File: src/rtl/hamming_frame_decoder.sv
// hamming_frame_decoder: serial Hamming(7,4) frame receiver with header hunt and one-entry output buffer.
// Define HAMMING_DEC_CORRECT_EN to correct single-bit errors; otherwise errors are only flagged.
module hamming_frame_decoder #(
  parameter logic [7:0] HDR_MAIN = 8'h7E,
  parameter logic [7:0] HDR_ALT = 8'h6E,
  parameter int CNT_W = 16
) (
  input  logic             clk_in,
  input  logic             rst,
  input  logic             data_in,
  input  logic             data_valid,
  input  logic             out_ready,
  output logic [31:0]      data_out,
  output logic             out_valid,
  output logic [7:0]       err_mask,
  output logic             hdr_alt,
  output logic             in_sync,
  output logic             overflow,
  output logic [CNT_W-1:0] frames_ok
);
  typedef enum logic {HUNT, PAYLOAD} state_t;
  state_t state, state_nx;
  logic [6:0] hdr_sr;
  logic [54:0] pay_sr;
  logic [5:0] bit_cnt;
  logic alt_q;
  logic [7:0] hdr_nx;
  logic [55:0] pay_nx;
  logic hdr_hit, last, load;
  logic [31:0] dec_word;
  logic [7:0] dec_err;
  assign hdr_nx = {hdr_sr, data_in};
  assign pay_nx = {pay_sr, data_in};
  assign hdr_hit = hdr_nx == HDR_MAIN || hdr_nx == HDR_ALT;
  assign last = state == PAYLOAD && data_valid && bit_cnt == 6'd55;
  assign load = last && (!out_valid || out_ready);
  assign in_sync = state == PAYLOAD;
  // decode straight from the post-shift payload so the word is ready on the bit-55 edge
  for (genvar k = 0; k < 8; k++) begin : g_cw
    logic [6:0] cw;
    logic [2:0] syn;
    assign cw = pay_nx[7*k +: 7];
    assign syn = {cw[3] ^ cw[4] ^ cw[5] ^ cw[6], cw[1] ^ cw[2] ^ cw[5] ^ cw[6], cw[0] ^ cw[2] ^ cw[4] ^ cw[6]};
`ifdef HAMMING_DEC_CORRECT_EN
    assign dec_word[4*k +: 4] = {cw[6], cw[5], cw[4], cw[2]} ^ {syn == 3'd7, syn == 3'd6, syn == 3'd5, syn == 3'd3};
`else
    assign dec_word[4*k +: 4] = {cw[6], cw[5], cw[4], cw[2]};
`endif
    assign dec_err[k] = |syn;
  end
  always_comb begin
    state_nx = state;
    state_nx = state == HUNT ? (data_valid && hdr_hit ? PAYLOAD : HUNT) : (last ? HUNT : PAYLOAD);
  end
  always_ff @(posedge clk_in or negedge rst) begin
    if (!rst) begin
      state <= HUNT;
      hdr_sr <= '0;
      pay_sr <= '0;
      bit_cnt <= '0;
      alt_q <= 1'b0;
      data_out <= '0;
      out_valid <= 1'b0;
      err_mask <= '0;
      hdr_alt <= 1'b0;
      overflow <= 1'b0;
      frames_ok <= '0;
    end else begin
      state <= state_nx;
      if (data_valid && state == HUNT) begin
        hdr_sr <= hdr_nx[6:0];
        if (hdr_hit) begin
          alt_q <= hdr_nx == HDR_ALT;
          bit_cnt <= '0;
        end
      end
      if (data_valid && state == PAYLOAD) begin
        pay_sr <= pay_nx[54:0];
        bit_cnt <= bit_cnt + 6'd1;
      end
      // a fresh hunt must not reuse payload bits as a partial header
      if (last)
        hdr_sr <= '0;
      if (load) begin
        data_out <= dec_word;
        err_mask <= dec_err;
        hdr_alt <= alt_q;
        frames_ok <= &frames_ok ? frames_ok : frames_ok + CNT_W'(1);
      end
      out_valid <= load || (out_valid && !out_ready);
      if (last && !load)
        overflow <= 1'b1;
    end
  end
endmodule

File: config.mk
export PLATFORM = asap7
export DESIGN_NAME = hamming_frame_decoder
export DESIGN_NICKNAME = d
export VERILOG_FILES = /design/src/rtl/hamming_frame_decoder.sv
export SDC_FILE = /design/constraint.sdc
export NUM_CORES = 1
export LEC_CHECK = 0
export BUFFER_PORTS_ARGS = -buffer_cell BUFx2_ASAP7_75t_R
export CORE_MARGIN = 0.5
export CORE_UTILIZATION = 54
export CORNER = BC
export CTS_CLUSTER_DIAMETER = 40
export DETAILED_ROUTE_END_ITERATION = 7
export GPL_ROUTABILITY_DRIVEN = 0
export PLACE_DENSITY = 0.75
export SLEW_MARGIN = 20
export SYNTH_ARGS = -nofsm -noshare
export SYNTH_HDL_FRONTEND = slang
export SYNTH_SLANG_ARGS = --single-unit
File: constraint.sdc
# times in ps, capacitances in fF
create_clock -name clk_in -period 215 [get_ports clk_in]
set_clock_uncertainty 10 [all_clocks]
set_input_delay 43 -clock clk_in [delete_from_list [all_inputs] [get_ports clk_in]]
set_output_delay 43 -clock clk_in [all_outputs]
set_load 0.5 [all_outputs]
Word level (Yosys, flattened, before mapping) --
Index checks and enable logic that the tools add are counted. W data, S select, Z words.
Storage, ports and cells: input port bits 5, word-level logic and storage cells 126, register bits after elaboration 129, output and inout bits 60
Operators by class: bitwise gates (word level) 74, add/subtract/negate cells 2, muxes and demuxes 8, reductions and logical operators 28, equal/unequal tests 3
Operators with widths (count):
- $xor A1 B1 Y1 | 72
- $reduce_or A3 Y1 | 8
- $mux W6 | 3
- $add A16 B1 Y16 const B | 1
- $eq A8 B7 Y1 const B | 2
- $reduce_and A16 Y1 | 1
- $mux W7 | 2
- $logic_and A1 B1 Y1 | 7
- $add A6 B1 Y6 const B | 1
- $eq A6 B6 Y1 const B | 1
- $reduce_and A2 Y1 | 3
- $reduce_bool A2 Y1 | 3
- $logic_not A1 Y1 | 3
- $logic_or A1 B1 Y1 | 3
- $mux W1 | 3
- $not A1 Y1 | 2

Depth between registers and ports, before layout --
Gate-level depths: netlist of run 1.
depth in word-level cells 5, gate-level depth with buffers 8, depth with buffers taken out 5

Least setup slack after synthesis of run 1 --
Ideal clock, no wire load.
path type reg-to-reg, start point register frames_ok[0], end point register frames_ok[9], slack 5.0 ps, data required time 190.3 ps, setup time 14.7 ps, arrival 185.4 ps, cell stages (with the launch flop) 6, path buffers 0, clock period less this slack 210.0 ps, cell sequence DFFASRHQNx1 > OR5x1 > OR3x1 > OR2x2 > OR4x1 > XNOR2x2
Between the ends: word-level cells in the longest chain between the ends 3, elaborated cells on any way between the ends 4, those cells by class add/sub (1); bitwise (1); reduce/logical (2)
Ends and longest elaborated chain:
- start: declaration | RTL line 19 | output logic [CNT_W-1:0] frames_ok
- start signal: assignment | RTL line 88 | frames_ok <= &frames_ok ? frames_ok : frames_ok + CNT_W'(1);
- parallel branches: the longest is 3 deep, another holds $add A16 B1 Y16
Several ways; the timed one is not identified. A chain may end at the register's enable or synchronous reset.

Worst setup path in the final report of run 1 --
start point register bit_cnt[2], end point register err_mask[0]
Between the ends: word-level cells in the longest chain between the ends 3
Ends and longest elaborated chain:
- start: declaration | RTL line 25 | logic [5:0] bit_cnt;
- start signal: assignment | RTL line 79 | bit_cnt <= bit_cnt + 6'd1;
- $eq A6 B6 Y1 | RTL line 35 | assign last = state == PAYLOAD && data_valid && bit_cnt == 6'd55;
- $logic_and A1 B1 Y1 | RTL line 35
- $logic_and A1 B1 Y1 | RTL line 36 | assign load = last && (!out_valid || out_ready);
- end signal: assignment | RTL line 86 | err_mask <= dec_err;
- end: declaration | RTL line 15 | output logic [7:0] err_mask,
Every way passes these cells.

==> results of run 1 <==
layout make-up:
class	count	share of cell area
tie	129	0.0490
clock buffer	29	0.0454
inverter	69	0.0264
clock inverter	2	0.00127
tap	96	0.0243
multi-input combinational	355	0.341
sequential	129	0.424
timing repair buffer	113	0.0879
power by group through the flow:
stage	logic, W	registers (W)	clock network (W)
CTS	0.000523	0.000951	0.00102
finish	0.000527	0.000951	0.00101
floorplan	0.000415	0.000968	0
detailed placement	0.000516	0.000966	0
global placement	0.000507	0.000965	0
global route	0.000550	0.000958	0.00105
how the worst min path moves through the flow:
stage,cells after the start,start,end,slack (ps)
finish,3,rst,pay_sr[20],1
global route,3,rst,pay_sr[12],0.6
CTS,3,rst,data_out[11],1
detailed placement,1,hdr_sr[6],hdr_sr[6],29
global placement,1,hdr_sr[6],hdr_sr[6],29
floorplan,0,rst,alt_q,16
timing repair:
item | CTS | global route
hold buffers | 5 | 0
cloned | 1 | 1
endpoints found under the setup margin | 1 | 8
pin swaps | 0 | 1
resized for setup | 3 | 4
endpoints found under the hold margin | 33 | 0
setup buffers | 1 | 2
cells by family after synthesis:
family / after synthesis
buffers and inverters: 100
AO/OA/AOI/OAI: 131
AND/OR/NAND/NOR: 164
other: 1
flip-flops: 129
XOR/XNOR: 60
flip-flops by register name, summed over array words and instances (netlist names), 6 cells and up:
signal     flops
bit_cnt        6
data_out      32
err_mask       8
frames_ok     16
pay_sr        55
hdr_sr         7
cells in the mapped netlist, drive strengths merged:
cell,n
OA211,9
AND2,4
AND5,2
AND4,1
AO21,17
OAI22,7
DFFASRHQN,129
OA21,37
NAND2,56
OR2,4
OR5,4
NOR2,7
AO32,1
XOR2,1
TIEHI,1
OR4,20
OAI21,4
BUF,31
XNOR2,59
OR3,9
AND3,57
INV,69
AOI21,56
critical path, cell delays in order, from the launching register on:
cell	delay [ps]
DFFASRHQNx1	48
INVx2	12
AND5x2	39
AND2x2	22
BUFx6f	18
BUFx12f	18
OA211x2	22
per-stage QoR:
stage / setup slack, ps / instances
after global placement: 6.02 / 881
after global routing: 0.0603 / 922
after CTS: 0.0956 / 919
after detailed placement: 4.67 / 881
final: 4.27 / 922
after floorplan: 4.99 / 713
routing by layer:
metal	GRT usage	wire [um]	vias to the layer above	part of all wire
M7	0	0	-	0
M6	0	0	0	0
M5	0.0330	44	0	0.028
M4	0.0225	116	52	0.073
M3	0.216	842	335	0.53
M2	0.238	590	3420	0.37
M1	-	-	2266	-
==> results.md, run 1 <==
- The run finished with clean final reports.
- On the final layout, the worst hold slack is 0.963 ps.
- The first global-routing pass estimated 2.64 mm of wire.
- The largest fanout on the critical path is 19.
- The total number of nets in the final design is 819.
- Ranked by total cell area, the synthesized netlist is headed by DFFASRHQNx1 (52%), XNOR2x2 (9.9%), AOI21x1 (7.0%), AND3x1 (5.3%), NAND2x1 (5.1%).
- The netlist uses 31 different library cells.
- The via count of the first global-routing pass is 5749.
- The source-to-sink clock delay at the later pin of the worst-skew pair is 62 ps.
- The measured slew at the worst slew-check pin is 127 ps.
- Detailed placement ended at an HPWL of 1.08 mm.
- The largest net degree at the start of global routing is 61.
- The worst hold path belongs to the class in2async.
- The start of the worst register-to-register path is bit_cnt[2].
- In the final timing run, aggregate negative setup slack is 0 ps.
- The most critical setup path has its endpoint at err_mask[0].
- From left edge to right edge, the die measures 14.2 um.
- The via density per instance is 6.59.
- Of the synthesized area, sequential elements account for 0.521.
- The startpoint kind of the worst setup timing path is a register.
- STA puts the critical path data required time at 251 ps.
- The maximum achievable frequency is 4.75 GHz.
- The critical path is of the reg2reg type.
- Across every metal layer, demand over resource in global routing totals 0.104.
- The wire length reported by the detailed router is 1.59 mm.
- In this run the tightest slew margin relative to its limit is 0.605.
- The synthesized cell area is 93.9 um2.
- The number of filler instances in the final layout is 853.
- Cell internal power was estimated by the tool at 0.00179 W.
- In the routed design, unresolved DRC markers number 0.
- For this configuration, the core starts out at a cell density of 0.552.
- The share of the synthesized area in compound gates (AO/OA/AOI/OAI) came to 0.154.
- The post-detailed-placement cell area is 108 um2.
- The area of combinational cells with multiple inputs is 39.3 um2.
- The number of rows created at floorplan is 48.
- Before antenna repair, the detailed router went through 4 iterations.
- The share of synthesized area in the top cell type comes to 0.521.
- The share of total power dissipated in combinational logic is 0.211.
- The number of port buffers is 64.
- Setup repair after global routing left no endpoint under its margin.
- For the worst flop-to-flop path, the logic depth is 6.
- STA classifies the critical path endpoint as a register.
- The number of setup violations in the final report is 0.
- The number of levels the H-tree was split into is 4.
- Summed over all instances, the cell type with the most area after synthesis is DFFASRHQNx1.
- The root cell of the clock tree is BUFx4.
- The number of DRC markers after the initial detailed-route iteration is 101.
- The final number of hold-violating endpoints is 0.
- The final core utilization is 0.678.
- After technology mapping, the gate count stands at 585.
- The maximum clock path buffer count is 2.
- The wire length per cell after detailed routing is 1.73 um.
- Overall power consumption after layout is estimated at 0.00249 W.
- The switching power is 0.000701 W.
- The share of total power in the clock network is 0.407.
- The startpoint of the worst setup timing path is bit_cnt[2].
- In the final layout, the share of cells above drive strength 1 is 0.320.
- The worst ir drop on vdd is 6560 uV.
- The area of the core is 170 um2.
- The endpoint identified for the worst register-to-register timing path is err_mask[0].
- The largest family of logic cells by synthesized area is simple AND/OR/NAND/NOR gates.
- Measured along the y axis, the die boundary spans 14.2 um.
- In the layout the commonest cells are DFFASRHQNx1 (129), TIEHIx1 (129), BUFx2 (71).
- The clock transition at the register clock pins on the worst setup and hold paths after CTS is 10 ps.
- The remaining antenna violation count after routing is 0.
- In this run the static leakage power is 68.2 nW.
- Relative to the synthesized area, the layout overhead comes to 22.7%.
- The mean post-synth cell area is 0.160 um2.
- The floorplan step defined a die boundary enclosing 201 um2.
- Of the total synthesized cell area, the portion taken by full adders, half adders and majority gates is 0.
- The simple-gate share of the synthesized area is 0.162.
- The power density over the cells is 21600 nW/um2.
- The post-route standard cell area excluding fillers is 115 um2.
- Summing over every cut layer, the via total after detailed routing is 6073.
- Of the total power, the share spent switching nets is 0.282.
- The number of clock sinks is 129.
- For this run, the number of Yosys warnings is 1.
- Dividing the final minimum period by the clock period gives 0.980.
- For this run the aggregate overflow at the end of global routing stands at 0.
- Buffers inserted during clock tree synthesis total 17.
- The sequential cells in the finished layout cover a total of 48.9 um2.
- The fraction of power consumed by sequential logic is 0.382.
- The setup check on the worst reg-to-reg path leaves a slack of 4 ps.
- The number of top-level pins is 65.
- Max-cap violations in this run came to 0.
- The critical path arrival is 247 ps.
- In this run, synthesis produced a sequential element count of 129.
- The final critical path time including I/O delays and setup is 211 ps.
- The final count of pins violating max slew is 0.
- 0 antenna diodes ended up in the layout.
- TritonCTS built the clock tree.
- The post-synthesis share of cell area spent on xor and xnor gates is 0.103.
Note: power is estimated with default switching activity, not from simulation.
==> run 2: changes to the inputs <==
CORE_UTILIZATION = 65   (was 54)
PLACE_DENSITY = 0.85   (was 0.75)
clock period = 265 ps   (was 215 ps; I/O delays follow)
==> run 2 against run 1 <==
Compared with the run above:
- die area decreased by 16%
- power decreased by 19%
- wire length about the same
- largest cell class unchanged
==> results.md, run 2 (synthesis gave the netlist of run 1 again) <==
- The largest fanout on the critical path is 57.
- The largest net degree at the start of global routing is 61.
- The net count of the finished layout is 791.
- The post-route standard cell area excluding fillers is 112 um2.
- The initial utilization of the core area, before any placement, comes to 0.662.
- STA puts the critical path data arrival time at 198 ps.
- The first-pass iteration count of the detailed router is 4.
- Setup repair after global routing left no endpoint under its margin.
- The most flop-heavy register is pay_sr.
- The H-tree was split into 4 levels.
- The final number of hold-violating endpoints is 0.
- Timing would allow up to 3.82 GHz.
- After floorplanning, the core was divided into 44 placement rows.
- The flow ran to the end, and the final reports show no timing, DRC or antenna violations.
- The total instance count after detailed placement is 850.
- The count of nets left with antenna violations once routing finished came out at 0.
- The number of clock sinks is 129.
- The register with the most flip-flops in the layout has 55 of them.
- In this run the static leakage power is 63.6 nW.
- Port buffering added 64 buffers.
- For this block, wires on M2 add up to 542 um.
- The first global-routing pass estimated 2.67 mm of wire.
- The wire length reported by the detailed router is 1.59 mm.
- The final count of pins violating max slew is 0.
- The max capacitance violation total is 0.
- The top layer used by detailed routing is M5.
- The region available for standard cell placement spans 142 um2.
- The via density per instance is 6.95.
- The root cell of the clock tree is BUFx4.
- After routing, the total negative slack on setup checks comes to 0 ps.
- TritonCTS built the clock tree.
- The routed layout has 6156 vias.
- Clock latency on the worst-skew pair, taken at its later pin, is 61 ps.
- The critical path class is reg2out.
- Clock-pin slew was measured on the worst setup and hold paths at 11 ps.
- The sum of M3 wire segment lengths after detailed routing is 842 um.
- The final critical path time including I/O delays and setup is 261 ps.
- The power density over the cells is 18100 nW/um2.
- For this run, the total global-route usage over all layers was measured as 0.125.
- The area growth from synthesis to layout is 19.1%.
- The startpoint kind of the worst setup timing path is a register.
- Setup violations remaining at the end of the flow were counted as 0.
- In this run the tightest slew margin relative to its limit is 0.542.
- For the pin with the worst max-slew slack, the measured transition is 146 ps.
- The die boundary width is 13.0 um.
- Counting the fill cells in the layout gives 613.
- The post-route non-filler standard cell count is 886.
- The final period utilization is 0.987.
- The longest clock path from root to sink contains 2 buffers.
- The worst ir drop on vdd is 5780 uV.
- The wire length per cell after detailed routing is 1.80 um.
- The floorplan step set the die height to 13.0 um.
- The sort of element at the end of the critical path is an output port.
- Pin placement for this block handled 65 I/O pins.
- STA puts the critical path data required time at 202 ps.
- The min-delay analysis places its worst path in the category in2reg.
- The post-detailed-placement cell area is 106 um2.
- The total global routing overflow is 0.
- Detailed placement ended at an HPWL of 1.06 mm.
- The largest registers in the layout are pay_sr: 55 flops, data_out: 32 flops, frames_ok: 16 flops.
- The routed design uses 163 um of M4 wire.
- For this block, the initial DRC count from the detailed router was 175.
- The library cells used most frequently in the layout, excluding fill and tap cells, are DFFASRHQNx1 (129), TIEHIx1 (129), BUFx2 (70).
- Of the cells placed in the final design, the portion with a size suffix greater than 1 is 0.294.
- The number of remaining DRC errors is 0.
- Buffers inserted during clock tree synthesis total 17.
- The floorplan step defined a die boundary enclosing 169 um2.
- The via count of the first global-routing pass is 5691.
- The repair_antennas step left the layout with diodes totalling 0.
-- run 2: cell count changes in the layout (fill, tap and decap cells not counted), sizes merged --
cell and change:
BUF -27, INV -1
-- run 2: final timing paths --
kind / startpoint / end / slack, ps / depth (start not counted)
max in group asynchronous: rst / pay_sr[25] / 159 / 4
max: in_sync / in_sync / 4 / 3
max reg2reg: bit_cnt[1] / err_mask[0] / 24 / 5
min reg2reg: frames_ok[15] / frames_ok[15] / 30 / 1
min in group asynchronous: rst / frames_ok[8] / 12 / 3
min: out_ready / out_valid / 3 / 3
-- run 2: where the power goes --
part	internal, W	switching [W]	total (W)	leakage (nW)
Combinational	0.000213	0.000172	0.000386	43.5
Sequential	0.000677	0.000112	0.000789	14.9
Clock	0.000570	0.000279	0.000849	5.18
-- run 2: area by class of cell --
| class | instances | area [um2] | area share |
|---|---|---|---|
| Timing Repair Buffer | 85 | 6.77 | 0.0605 |
| Sequential cell | 129 | 48.9 | 0.437 |
| Inverter | 69 | 3.03 | 0.0271 |
| Multi-Input combinational cell | 355 | 39.3 | 0.352 |
| Clock inverter | 1 | 0.0729 | 0.000652 |
| Clock buffer | 30 | 5.53 | 0.0494 |
| Tie cell | 129 | 5.64 | 0.0505 |
| Tap cell | 88 | 2.57 | 0.0229 |
-- run 2: per-stage QoR --
step	power [W]	setup WS (ps)	util	hold WS, ps
5_1_grt	0.00207	12.8	0.789	0.782
2_1_floorplan	0.00112	54.6	-	26.1
3_5_place_dp	0.00118	28.5	0.746	29.1
6_report	0.00202	3.53	0.789	3.48
4_1_cts	0.00202	6.36	0.787	0.674
3_3_place_gp	0.00117	32.3	0.746	28.8
-- run 2: worst max-delay path, cell delays in order (launching register included) --
cell and delay [ps]:
DFFASRHQNx1 49, INVx2 10, BUFx6f 22, BUFx2 30
-- run 2: what timing repair did --
item / in CTS / in global routing
resized for setup: 4 / 0
hold buffers: 2 / 1
endpoints found under the hold margin: 33 / 1
setup endpoints to repair: 1 / 1
setup buffers: 0 / 2
-- run 2: routing by layer --
| metal | global-route usage | vias to the layer above |
|---|---|---|
| M1 | - | 2210 |
| M2 | 0.288 | 3421 |
| M3 | 0.257 | 456 |
| M4 | 0.0306 | 69 |
| M5 | 0.0390 | 0 |
| M6 | 0 | 0 |
| M7 | 0 | - |
==> run 3: changes to the inputs <==
ABC_AREA = 1   (was not set)
BUFFER_PORTS_ARGS = not set   (was -buffer_cell BUFx2_ASAP7_75t_R)
DONT_BUFFER_PORTS = 1   (was not set)
PLACE_DENSITY = 0.81   (was 0.85)
==> run 3 against run 2 <==
Compared with the run above:
- critical endpoint is now frames_ok[7]
- highest routed layer unchanged
- largest cell class unchanged
- final area increased by 4.1%
- sequential power decreased by 16%
- register-to-register slack improved by 12 ps
- flip-flop and latch count unchanged
- cell count increased by 6.1%
==> results.md, run 3 <==
- The area enclosed by the die boundary is 187 um2.
- The final count of pins violating max slew is 0.
- In the finished design, the share of the clock period the worst path needs comes to 0.864.
- For this block, the initial DRC count from the detailed router was 132.
- The effective utilization at floorplan is 0.667.
- In the final layout, the registers with the most flip-flops are pay_sr: 55 flops, data_out: 32 flops, frames_ok: 16 flops.
- The final number of hold-violating endpoints is 0.
- The most flop-heavy register is pay_sr.
- The library cell occupying the most area in the post-synthesis netlist is DFFASRHQNx1.
- The global-route total usage across every layer is 0.110.
- The global-route wire length before repair is 2.71 mm.
- The number of different library cells used by synthesis comes to 31.
- After technology mapping, the gate count stands at 708.
- The core region is 157 um2.
- The cell count of the worst hold path is 3.
- The share of the synthesized area in compound gates (AO/OA/AOI/OAI) is 0.139.
- The number of remaining DRC errors is 0.
- The max capacitance violation total is 0.
- The number of setup violations in the final report is 0.
- The routed layout has 6059 vias.
- The later pin in the worst-skew pair is clocked with a latency of 62 ps.
- In this run the static leakage power is 58.1 nW.
- The number of top-level pins is 65.
- In this run the horizontal extent of the chip is 13.7 um.
- At the pin with the least slew margin, the transition time is 202 ps.
- The root cell of the clock tree is BUFx4.
- Of the total synthesized cell area, the portion taken by full adders, half adders and majority gates is 0.
- The worst-case IR drop observed on VDD is 5850 uV.
- The worst relative slew slack is 0.369.
- Leaving out fill and tap cells, the most frequent cell in the layout is NOR2x1.
- The post-synthesis share of cell area spent on xor and xnor gates is 0.126.
- The library cell with the highest instance count after synthesis is NOR2x1.
- The class of the tightest hold or removal check is in2reg.
- The remaining antenna violation count after routing is 0.
- The share of layout cells above drive strength 1 is 0.180.
- 0 antenna diodes ended up in the layout.
- The post-detailed-placement cell area is 110 um2.
- After routing the design area is 116 um2.
- The mean post-synth cell area is 0.148 um2.
- The via density per instance is 6.45.
- In this run the cell area of the synthesized design comes to 105 um2.
- The flow ran to the end, and the final reports show no timing, DRC or antenna violations.
- After floorplanning, the core was divided into 46 placement rows.
- Summed over all layers, the routed wires come to 1.59 mm.
- The via count of the first global-routing pass is 5763.
- The power density over the cells is 18200 nW/um2.
- The critical path class is reg2reg.
- The first-pass iteration count of the detailed router is 4.
- The most instantiated flip-flop cell in the synthesis netlist is DFFASRHQNx1.
- The post-synthesis to final-layout area growth is 11.2%.
- After detailed routing, the average wire length per cell comes to 1.69 um.
- The Yosys warning count is 1.
- Buffers inserted during clock tree synthesis total 17.
- The clock transition at the register clock pins on the worst setup and hold paths after CTS is 11 ps.
- The worst setup path is launched from a register.
- The number of clock sinks is 129.
- The cell count of the worst reg-to-reg path is 6.
- After synthesis, the most frequently instantiated cells are NOR2x1 (138), DFFASRHQNx1 (129), INVx1 (105).
- CTS built an H-tree with a depth of 4.
- The critical path arrival is 265 ps.
- Static timing analysis puts the maximum clock frequency at 4.37 GHz.
- The flip-flop count of the largest register after layout is 55.
- Leaving out fill and tap cells, the most frequent cells in the layout are NOR2x1 (138), DFFASRHQNx1 (129), TIEHIx1 (129).
- The largest net degree at the start of global routing is 130.
- The area share of the leading cell type in the synthesized netlist is 0.467.
- Synthesis inferred 129 register bits.
- Setup repair after global routing left no endpoint under its margin.
- The total power draw is 0.00211 W.
- By area the synthesized netlist is led by DFFASRHQNx1 (47%), XOR2x2 (12%), NOR2x1 (12%), AO21x1 (8.1%), OAI21x1 (4.6%).
- In the final design database the tool counted 840 nets.
- The HPWL after detailed placement is 1.10 mm.
- Adding up every negative setup slack in the final design gives 0 ps.
- Of the synthesized area, sequential elements account for 0.467.
- By area, the combinational part of the netlist is dominated by simple AND/OR/NAND/NOR gates.
- The worst path in the final design needs a cycle of 229 ps, including I/O delays and setup.
- The simple-gate share of the synthesized area is 0.185.
- STA classifies the critical path endpoint as a register.
- Buffers placed on the I/O ports in this run total 0.
- The die height is 13.7 um.
- After global routing the overflow that remains totals 0.
- The worst path required time is 301 ps.
- After synthesis, the share of flip-flops with an asynchronous set or reset is 1.00.
- The CTS tree is built.
- The maximum clock path buffer count is 2.
- Of all nets on the critical path, the largest fanout is 15.
## run 3: critical path, cell delays in order (launching register included)
cell and delay (ps):
DFFASRHQNx1 61, INVx4 18, AND3x4 26, NAND3x2 18, BUFx3 34, OA21x2 27, NOR2x1 7
## run 3: routing by layer
| layer | up-vias | global-route usage | wire length (um) |
|---|---|---|---|
| M6 | 0 | 0 | 0 |
| M5 | 0 | 0.0278 | 40 |
| M4 | 57 | 0.0402 | 141 |
| M7 | - | 0 | 0 |
| M3 | 302 | 0.224 | 835 |
| M2 | 3404 | 0.247 | 568 |
| M1 | 2296 | - | - |
## run 3: kinds of logic (layout without fill, tap and decap cells)
logic type / count (synthesis) / in the layout
flip-flops: 129 / 129
buffers and inverters: 146 / 158
AO/OA/AOI/OAI: 148 / 148
other: 1 / 129
AND/OR/NAND/NOR: 202 / 202
XOR/XNOR: 82 / 82
## run 3: power by group
part           total [W]  switching, W  leakage [nW]  internal [W]
clock           0.000852      0.000282          5.18      0.000570
combinational   0.000600      0.000266          39.3      0.000333
sequential      0.000662     0.0000949          13.6      0.000567
total            0.00211      0.000643          58.1       0.00147
## run 3: worst paths after layout
path,endpoint,slack [ps],start
max reg2reg,frames_ok[7],36,in_sync
min in group asynchronous,frames_ok[13],5,rst
min reg2reg,hdr_sr[6],28,hdr_sr[6]
min,out_valid,5,out_ready
max in group asynchronous,data_out[9],173,rst
max,frames_ok[7],36,in_sync
## run 3: timing repair
item / CTS / global route
hold buffers: 5 / 1
setup buffers: 0 / 0
endpoints found under the hold margin: 139 / 9
## run 3: layout make-up
class | instances | area, um2
clock buffers | 31 | 5.58
clock inverters | 1 | 0.0729
fillers | 764 | 40.5
inverters | 113 | 5.13
multi-input cells | 432 | 47.1
flip-flops and latches | 129 | 48.9
well taps | 92 | 2.68
tie cells | 129 | 5.64
repair buffers | 13 | 1.33
## run 3: through the flow
| stage | std cells | utilization | setup slack, ps | hold slack [ps] |
|---|---|---|---|---|
| after global placement | 902 | 0.702 | 47.3 | 28.2 |
| after CTS | 939 | 0.741 | 38.4 | 0.0137 |
| after global routing | 940 | 0.742 | 29.1 | 1.48 |
| after floorplan | 836 | - | 63.1 | 26.1 |
| final | 940 | 0.742 | 36.1 | 4.83 |
| after detailed placement | 902 | 0.702 | 43.0 | 28.3 |
